### config.mk
export PLATFORM = ihp-sg13g2
export DESIGN_NAME = shift_add_mult_16bit_flat
export DESIGN_NICKNAME = d
export VERILOG_FILES = /design/src/rtl/alu_pkg.sv /design/src/rtl/shift_add_mult_16bit_if.sv /design/src/rtl/mult_shift_reg.sv /design/src/rtl/shift_add_mult_16bit.sv /design/src/flat_wrapper.sv
export SDC_FILE = /design/constraint.sdc
export NUM_CORES = 1
export LEC_CHECK = 0
export BUFFER_PORTS_ARGS = -buffer_cell sg13g2_buf_4
export CORE_ASPECT_RATIO = 0.9
export CORE_MARGIN = 20
export CORE_UTILIZATION = 50
export CTS_CLUSTER_DIAMETER = 60
export CTS_CLUSTER_SIZE = 7
export DETAILED_ROUTE_END_ITERATION = 16
export PLACE_DENSITY_LB_ADDON = 0.08
export SKIP_LAST_GASP = 1
export SYNTH_ARGS = -nofsm -noshare
export SYNTH_HDL_FRONTEND = slang
export SYNTH_HIERARCHICAL = 1
export SYNTH_SLANG_ARGS = --single-unit
### constraint.sdc
create_clock -name clock -period 1.44 [get_ports clock]
set_input_delay 0.072 -clock clock [delete_from_list [all_inputs] [get_ports clock]]
set_output_delay 0.072 -clock clock [all_outputs]
set_load 0.03 [all_outputs]
### src/rtl/alu_pkg.sv
// Shared constants and state encoding for the SimpleALU multiplier path.
package alu_pkg;

  localparam int WIDTH = 16;
  localparam int CNT_W = $clog2(WIDTH) + 1;

  typedef enum logic [1:0] {
    IDLE = 2'd0,
    BUSY = 2'd1,
    DONE = 2'd2
  } state_t;

endpackage

### src/rtl/shift_add_mult_16bit_if.sv
// Operand-in / product-out handshake bundle for the shift-and-add multiplier.
// Both channels use valid/ready: a transfer happens on a rising clock edge
// where valid and ready are both 1; the sender holds valid and data stable
// until that edge, and the receiver may drive ready independently of valid.
interface shift_add_mult_16bit_if;

  logic                         in_valid;
  logic                         in_ready;
  logic [alu_pkg::WIDTH-1:0]    in_a;
  logic [alu_pkg::WIDTH-1:0]    in_b;
  logic                         out_valid;
  logic                         out_ready;
  logic [2*alu_pkg::WIDTH-1:0]  out_prod;

  // Issue logic / writeback side
  modport master (
    output in_valid, in_a, in_b, out_ready,
    input  in_ready, out_valid, out_prod
  );

  // Multiplier side
  modport slave (
    input  in_valid, in_a, in_b, out_ready,
    output in_ready, out_valid, out_prod
  );

endinterface

### src/rtl/mult_shift_reg.sv
// Product shift register {acc_hi, lo}: loads the multiplier into lo with a
// cleared accumulator, then each shift step takes the adder's 17-bit result
// into the top and shifts the consumed multiplier bit out of the bottom.
module mult_shift_reg
  import alu_pkg::*;
(
  input  logic                 clock,
  input  logic                 reset_n,
  input  logic                 load,
  input  logic                 shift,
  input  logic [WIDTH-1:0]     load_lo,
  input  logic [WIDTH-1:0]     sum,
  input  logic                 cout,
  output logic [2*WIDTH-1:0]   prod
);

  // Load takes priority; shift only happens while the top is BUSY
  always_ff @(posedge clock or negedge reset_n) begin
    if (!reset_n) begin
      prod <= '0;
    end else if (load) begin
      prod <= {{WIDTH{1'b0}}, load_lo};
    end else if (shift) begin
      prod <= {cout, sum, prod[WIDTH-1:1]};
    end
  end

endmodule

### src/rtl/shift_add_mult_16bit.sv
// Sequential unsigned 16x16 multiplier. One shift-and-add step per BUSY
// cycle through an external adder; fixed 16-cycle iteration, product held
// in DONE until the consumer takes it.
module shift_add_mult_16bit
  import alu_pkg::*;
(
  input  logic                    clock,
  input  logic                    reset_n,
  shift_add_mult_16bit_if.slave   bus,
  output logic [WIDTH-1:0]        adder_in1,
  output logic [WIDTH-1:0]        adder_in2,
  output logic                    adder_cin,
  input  logic [WIDTH-1:0]        adder_sum,
  input  logic                    adder_cout,
  output state_t                  dbg_state
);

  state_t              state;
  logic [CNT_W-1:0]    cnt;
  logic [WIDTH-1:0]    mcand;
  logic                in_ready_q;
  logic                out_valid_q;
  logic [2*WIDTH-1:0]  prod;
  logic                accept;
  logic                shift;

  assign accept = (state == IDLE) && bus.in_valid && in_ready_q;
  assign shift  = (state == BUSY);

  // Control FSM: iteration counter, multiplicand capture, registered handshakes
  always_ff @(posedge clock or negedge reset_n) begin
    if (!reset_n) begin
      state       <= IDLE;
      cnt         <= '0;
      mcand       <= '0;
      in_ready_q  <= 1'b1;
      out_valid_q <= 1'b0;
    end else begin
      case (state)
        IDLE: begin
          if (accept) begin
            state      <= BUSY;
            mcand      <= bus.in_a;
            cnt        <= '0;
            in_ready_q <= 1'b0;
          end
        end
        BUSY: begin
          cnt <= cnt + CNT_W'(1);
          if (cnt == CNT_W'(WIDTH - 1)) begin
            state       <= DONE;
            out_valid_q <= 1'b1;
          end
        end
        DONE: begin
          // Return to IDLE only; the next accept is at least one cycle later
          if (out_valid_q && bus.out_ready) begin
            state       <= IDLE;
            out_valid_q <= 1'b0;
            in_ready_q  <= 1'b1;
          end
        end
        default: begin
          state       <= IDLE;
          cnt         <= '0;
          in_ready_q  <= 1'b1;
          out_valid_q <= 1'b0;
        end
      endcase
    end
  end

  mult_shift_reg u_shift_reg (
    .clock   (clock),
    .reset_n (reset_n),
    .load    (accept),
    .shift   (shift),
    .load_lo (bus.in_b),
    .sum     (adder_sum),
    .cout    (adder_cout),
    .prod    (prod)
  );

  // Adder operands come straight from registers, so they are never X
  assign adder_in1 = prod[2*WIDTH-1:WIDTH];
  assign adder_in2 = prod[0] ? mcand : '0;
  assign adder_cin = 1'b0;

  assign bus.in_ready  = in_ready_q;
  assign bus.out_valid = out_valid_q;
  assign bus.out_prod  = prod;
  assign dbg_state     = state;

endmodule

### src/flat_wrapper.sv
// flat-port wrapper written by rule: the top's interface ports become plain ports
module shift_add_mult_16bit_flat import alu_pkg::*;
  (clock, reset_n, adder_in1, adder_in2, adder_cin, adder_sum, adder_cout, dbg_state, bus_in_valid, bus_in_a, bus_in_b, bus_out_ready, bus_in_ready, bus_out_valid, bus_out_prod);
  shift_add_mult_16bit_if bus_i ();
  input  logic clock;
  input  logic reset_n;
  output logic [WIDTH-1:0] adder_in1;
  output logic [WIDTH-1:0] adder_in2;
  output logic adder_cin;
  input  logic [WIDTH-1:0] adder_sum;
  input  logic adder_cout;
  output state_t dbg_state;
  input wire logic [$bits(bus_i.in_valid)-1:0] bus_in_valid;
  input wire logic [$bits(bus_i.in_a)-1:0] bus_in_a;
  input wire logic [$bits(bus_i.in_b)-1:0] bus_in_b;
  input wire logic [$bits(bus_i.out_ready)-1:0] bus_out_ready;
  output wire logic [$bits(bus_i.in_ready)-1:0] bus_in_ready;
  output wire logic [$bits(bus_i.out_valid)-1:0] bus_out_valid;
  output wire logic [$bits(bus_i.out_prod)-1:0] bus_out_prod;
  assign bus_i.in_valid = bus_in_valid;
  assign bus_i.in_a = bus_in_a;
  assign bus_i.in_b = bus_in_b;
  assign bus_i.out_ready = bus_out_ready;
  assign bus_in_ready = bus_i.in_ready;
  assign bus_out_valid = bus_i.out_valid;
  assign bus_out_prod = bus_i.out_prod;
  shift_add_mult_16bit u_core (.clock(clock), .reset_n(reset_n), .bus(bus_i), .adder_in1(adder_in1), .adder_in2(adder_in2), .adder_cin(adder_cin), .adder_sum(adder_sum), .adder_cout(adder_cout), .dbg_state(dbg_state));
endmodule
# Word-level counts from Yosys, hierarchy flattened
# Index checks and enable logic that the tools add are counted.
dict set report op_classes {
  n_addsub 1
  muxes 15
  eq_ne 6
  bitwise 3
  n_reduce_logical 10
}
# operator n
set ops {}
lappend ops {{2-to-1 mux 32 bit} 2}
lappend ops {{2-to-1 mux 16 bit} 1}
lappend ops {{one-hot mux 5 bit (3 select lines)} 1}
lappend ops {{AND reduction 3 bit} 3}
lappend ops {{2-to-1 mux 2 bit} 3}
lappend ops {{one-hot mux 1 bit (3 select lines)} 2}
lappend ops {{one-hot mux 2 bit (3 select lines)} 1}
lappend ops {{adder 5 x 1 -> 5 bit (second input constant)} 1}
lappend ops {{== test 5 x 4 -> 1 bit (second input constant)} 1}
lappend ops {{2-to-1 mux 5 bit} 1}
lappend ops {{2-to-1 mux 1 bit} 4}
lappend ops {{inequality test 2 x 1 -> 1 bit (second input constant)} 2}
lappend ops {{AND reduction 2 bit} 2}
lappend ops {{logical AND 1 bit} 3}
lappend ops {{NOT 1 bit} 3}
lappend ops {{== test 2 x 1 -> 1 bit (second input constant)} 1}
lappend ops {{== test 2 bit (second input constant)} 1}
lappend ops {{zero test 2 bit} 1}
lappend ops {{inequality test 2 bit (second input constant)} 1}
lappend ops {{nonzero test 2 bit} 1}
dict set report totals {
  elab_cells 41
  inputBits 53
  reg_bits 57
}

# Depth between registers and ports, before layout
dict set report logic_depth {
  depth_word 5
  mapped_depth 7
}

# By module
# Netlist, hierarchy kept.
# module cells_each instances seq_area_each_um2 area_per_inst_um2
set modules_own_cells {}
lappend modules_own_cells {mult_shift_reg 121 1 1567.6 2761.5}
lappend modules_own_cells {shift_add_mult_16bit 116 1 1224.7 2222.6}

# Least setup slack after synthesis
# OpenSTA, ideal clock, no wires.
dict set report synth_timing {
  path_type {register to register}
  start {register u_core.state[1] (netlist: u_core/dbg_state[1])}
  end {register u_core.u_shift_reg.prod[10]}
  period_less_slack_ns 1.149
  arrival_ns 1.027
  slack_ns 0.291
  path_stages_with_launch 8
  path_buffers 4
  setup_time_ns 0.122
  path_cell_list {dfrbpq_1 nand2b_2 nor3_2 buf_8 buf_16 buf_8 buf_4 mux2_1}
}
dict set report synth_between {
  elab_chain_cells 4
  elab_cells_between_ends 6
  cone_classes {eq/ne: 1; mux: 1; reduce/logical: 4}
}
# item line
set synth_rtl {}
lappend synth_rtl {{start: declaration} shift_add_mult_16bit.sv:18} ;# state_t state;
lappend synth_rtl {{start signal: assignment} shift_add_mult_16bit.sv:33} ;# state <= IDLE;
lappend synth_rtl {{start signal: assignment} shift_add_mult_16bit.sv:42} ;# state <= BUSY;
lappend synth_rtl {{start signal: assignment} shift_add_mult_16bit.sv:51} ;# state <= DONE;
lappend synth_rtl {{zero test 2 bit (*)} shift_add_mult_16bit.sv:27} ;# assign accept = (state == IDLE) && bus.in_valid && in_ready_q;
lappend synth_rtl {{logical AND 1 bit (*) (2 in series)} shift_add_mult_16bit.sv:27}
lappend synth_rtl {{named net u_core.accept} shift_add_mult_16bit.sv:24} ;# logic accept;
lappend synth_rtl {{2-to-1 mux 32 bit or nonzero test 2 bit (tied branches)} --}
lappend synth_rtl {{end signal: assignment} mult_shift_reg.sv:22} ;# prod <= {{WIDTH{1'b0}}, load_lo};
lappend synth_rtl {{end signal: assignment} mult_shift_reg.sv:24} ;# prod <= {cout, sum, prod[WIDTH-1:1]};
lappend synth_rtl {{end: declaration} mult_shift_reg.sv:14} ;# output logic [2*WIDTH-1:0] prod
# Mark *: on every way through the listed nets, which the timed path passes. The rest lies on a longest branch.
# A chain may end at the register's enable or synchronous reset.

# Final worst setup path
dict set report layout_timing {
  start {register u_core.state[0] (netlist: u_core/dbg_state[0])}
  end {register u_core.u_shift_reg.prod[16]}
}
dict set report layout_between {
  elab_cells_between_ends 6
  cone_classes {eq/ne: 1; mux: 1; reduce/logical: 4}
}
# item line
set layout_lines {}
lappend layout_lines {{== test 2 x 1 -> 1 bit} shift_add_mult_16bit.sv:28} ;# assign shift = (state == BUSY);
lappend layout_lines {{named net u_core.shift} shift_add_mult_16bit.sv:25} ;# logic shift;
lappend layout_lines {{nonzero test 2 bit (no line)} --}
# The timed path passes the listed nets, and every way through them passes these cells.

==> impl_metrics.ini <==
[status]
status = finished with violations
violations = fanout limit

[cells_and_area]
num_antenna_cells = 0
final.fill_count = 336
final_common_cell = buf_4
areaGrowthSynthToFinish_pct = 57.0
nets = 477
drive_above_1_share = 0.364
final_cell_mix = 122 x buf_4, 57 x dfrbpq_1, 50 x dlygate4sd3_1
layout.cells.non_filler = 429

[power]
p_leak_nw = 194
clockPowerShare = 0.164
p_int_mw = 5.65
switchingPower_mw = 2.39
p_comb_frac = 0.404
total_power_mw = 8.04
power.share.sequential = 0.432
swShare = 0.297
power.density_nw_per_um2 = 1030
irDropWorstVdd_uv = 11000

[clock_network]
cts-root-buf = buf_4
clk_latency_ns = 0.33
cts.sinks = 57
cts_max_path_buffers = 2
clkTransAtPathRegs_ns = 0.03
cts_tree = built
numCtsBuffers = 17
htreeDepth = 4
postCtsSetupRepairBufs = 0

[min_path]
min_from = bus_out_ready
hp-class = in -> reg

[worst_setup_path]
crit_chain = nand2b_2 > inv_2 > buf_1 > buf_1 > nand2b_1 > a21oi_1
critPathCaptureType = register
cp-startpoint = u_core/dbg_state[0]
r2r-end = u_core/u_shift_reg/prod[16]
start_kind = register
r2r_setup_slack_ns = 0.24
cp.required_ns = 1.64
worst-setup-path-type = reg -> reg
worstPathMaxFanout = 8
crit_top_cell = buf_1
critPathSlowestCell = dfrbpq_1
critical_path.max_stage_delay_ns = 0.26
r2r_cells = 6
worst_r2r_startpoint = u_core/dbg_state[0]
crit_arrival_ns = 1.40
endpoint = u_core/u_shift_reg/prod[16]

[sta]
drv_fanout = 1
min_period_ns = 1.20
max_clock_freq_mhz = 833
tightestPinTransition_ns = 0.287
grt_setup_unrepaired = false
setup-violations-final = 0
drv_slew = 0
fin_crit_sh = 0.834
clock-skew-final_ns = 0.00219
finalHoldViolCount = 0
tns_ns = 0
maxSlewHeadroom = 0.886

[synthesis]
yosysUniqueCellTypes = 24
ys_seq_elements = 57
synth_top_area_share = 0.560
synthCells = 237
synth_area_leader_cell = dfrbpq_1
seq_area_frac_synth = 0.560
netlist_area_sq_um = 4980
ys.warnings.count = 5
yosys-top-cells-area = dfrbpq_1 56%, mux2_1 15%, a21oi_1 3.6%, mux2_2 3.2%, and2_1 3.1%
syn_area_per_cell_sq_um = 21.0
syn_nets = 290
yosys_most_used_dff = dfrbpq_1

[global_routing]
grt_pass1_wl_microns = 17900
grt_max_degree = 17
first_global_vias = 2433
antenna_found_initial = 0
grt.overflow.total = 0
grt_use_total = 0.0849

[die]
die_x_microns = 145
tap_cells = 0
core.rowCount = 24
dieArea_sq_um = 19600
start_util = 0.525
ios = 122
coreArea_sq_um = 9490
die_y_microns = 135

[detailed_routing]
drc = 0
wl_microns = 11800
drt.antenna.violating_nets = 0
vias_per_cell = 5.24
vias = 2246
firstDrtPassIters = 4
routedWlPerCell_microns = 27.4
drtIter0Drc = 114

[place]
portBuffers = 120
hpwl_microns = 8830
globalplace.congestion = 0.560
dp_cells = 355

[run]
timing.max_cap.violations = 0
## metal layers
metal | vias up | GRT usage | wire length (microns)
Metal5 | - | 0 | 27
Metal3 | 43 | 0.117 | 4600
Metal1 | 1208 | - | -
Metal4 | 5 | 0.000733 | 253
Metal2 | 990 | 0.240 | 6880
## registers in the layout (all words and copies together) (netlist names)
name                     count
u_core/bus.out_valid         1
u_core/dbg_state             2
u_core/u_shift_reg/prod     32
u_core/bus.in_ready          1
u_core/mcand                16
u_core/cnt                   5
## worst max-delay path, delay by kind of cell, from the launching register on
kind	cells	cell delay, ns
flip-flops	1	0.26
AND/OR/NAND/NOR	2	0.26
AO/OA/AOI/OAI	1	0.07
buffers and inverters	3	0.48
## stage by stage
step | utilization | setup WS [ns] | instance area (sq um) | hold slack (ns)
2_1_floorplan | - | 0.291 | 4980 | 0.169
3_3_place_gp | 0.693 | 0.304 | 6580 | 0.242
3_5_place_dp | 0.693 | 0.233 | 6580 | 0.247
4_1_cts | 0.824 | 0.221 | 7820 | 0.0173
5_1_grt | 0.824 | 0.0738 | 7820 | 0.0417
6_report | 0.824 | 0.240 | 7820 | 0.0272
## cell type report
cell class	instances	area, sq um	area share
Clock buffer	17	392	0.0501
Clock inverter	7	38.1	0.00487
Inverter	5	29.0	0.00371
Multi-Input combinational cell	145	1750	0.224
Sequential cell	57	2790	0.357
Tie cell	1	7.26	0.000928
Timing Repair Buffer	197	2820	0.360
## cells by family (layout without fill, tap and decap cells)
logic type	Yosys count	count (layout)	synth area share
compound gates	33	33	0.0612
buf+inv	34	226	0.0874
flops	57	57	0.560
mux	48	48	0.178
other cells	1	1	0.00146
simple gates	64	64	0.112
## how the worst min path moves through the flow
stage | endpoint | slack, ns | cells past startpoint
after floorplan | u_core/bus.in_ready | 0.17 | 0
after global routing | u_core/u_shift_reg/prod[15] | 0.04 | 3
after CTS | u_core/bus.out_valid | 0.02 | 4
final | u_core/bus.out_valid | 0.03 | 4
after global placement | u_core/u_shift_reg/prod[21] | 0.24 | 3
after detailed placement | u_core/u_shift_reg/prod[28] | 0.25 | 3
## power by group through the flow
| stage | sequential, mW | combinational, mW | clock [mW] |
|---|---|---|---|
| after global routing | 3.55 | 3.47 | 1.40 |
| after floorplan | 3.80 | 1.66 | 0 |
| after detailed placement | 3.49 | 3.18 | 0 |
| after global placement | 3.48 | 3.12 | 0 |
| after CTS | 3.48 | 3.28 | 1.34 |
| final | 3.47 | 3.25 | 1.32 |
## synthesized netlist by cell type (2+ instances only)
cell / instances
dfrbpq_1: 57
buf_4: 2
buf_8: 4
nand2_1: 21
nor2b_1: 2
inv_1: 4
mux2_1: 40
buf_16: 3
nand2b_1: 16
nor2_1: 3
a21oi_1: 20
o21ai_1: 11
and2_1: 17
buf_1: 19
mux2_2: 8
nand2b_2: 2
## repair_timing
| action | CTS | global route |
|---|---|---|
| hold buffers | 50 | 0 |
| resized for setup | 0 | 0 |
| hold endpoints to repair | 53 | 0 |
(Power assumes the default switching activity.)
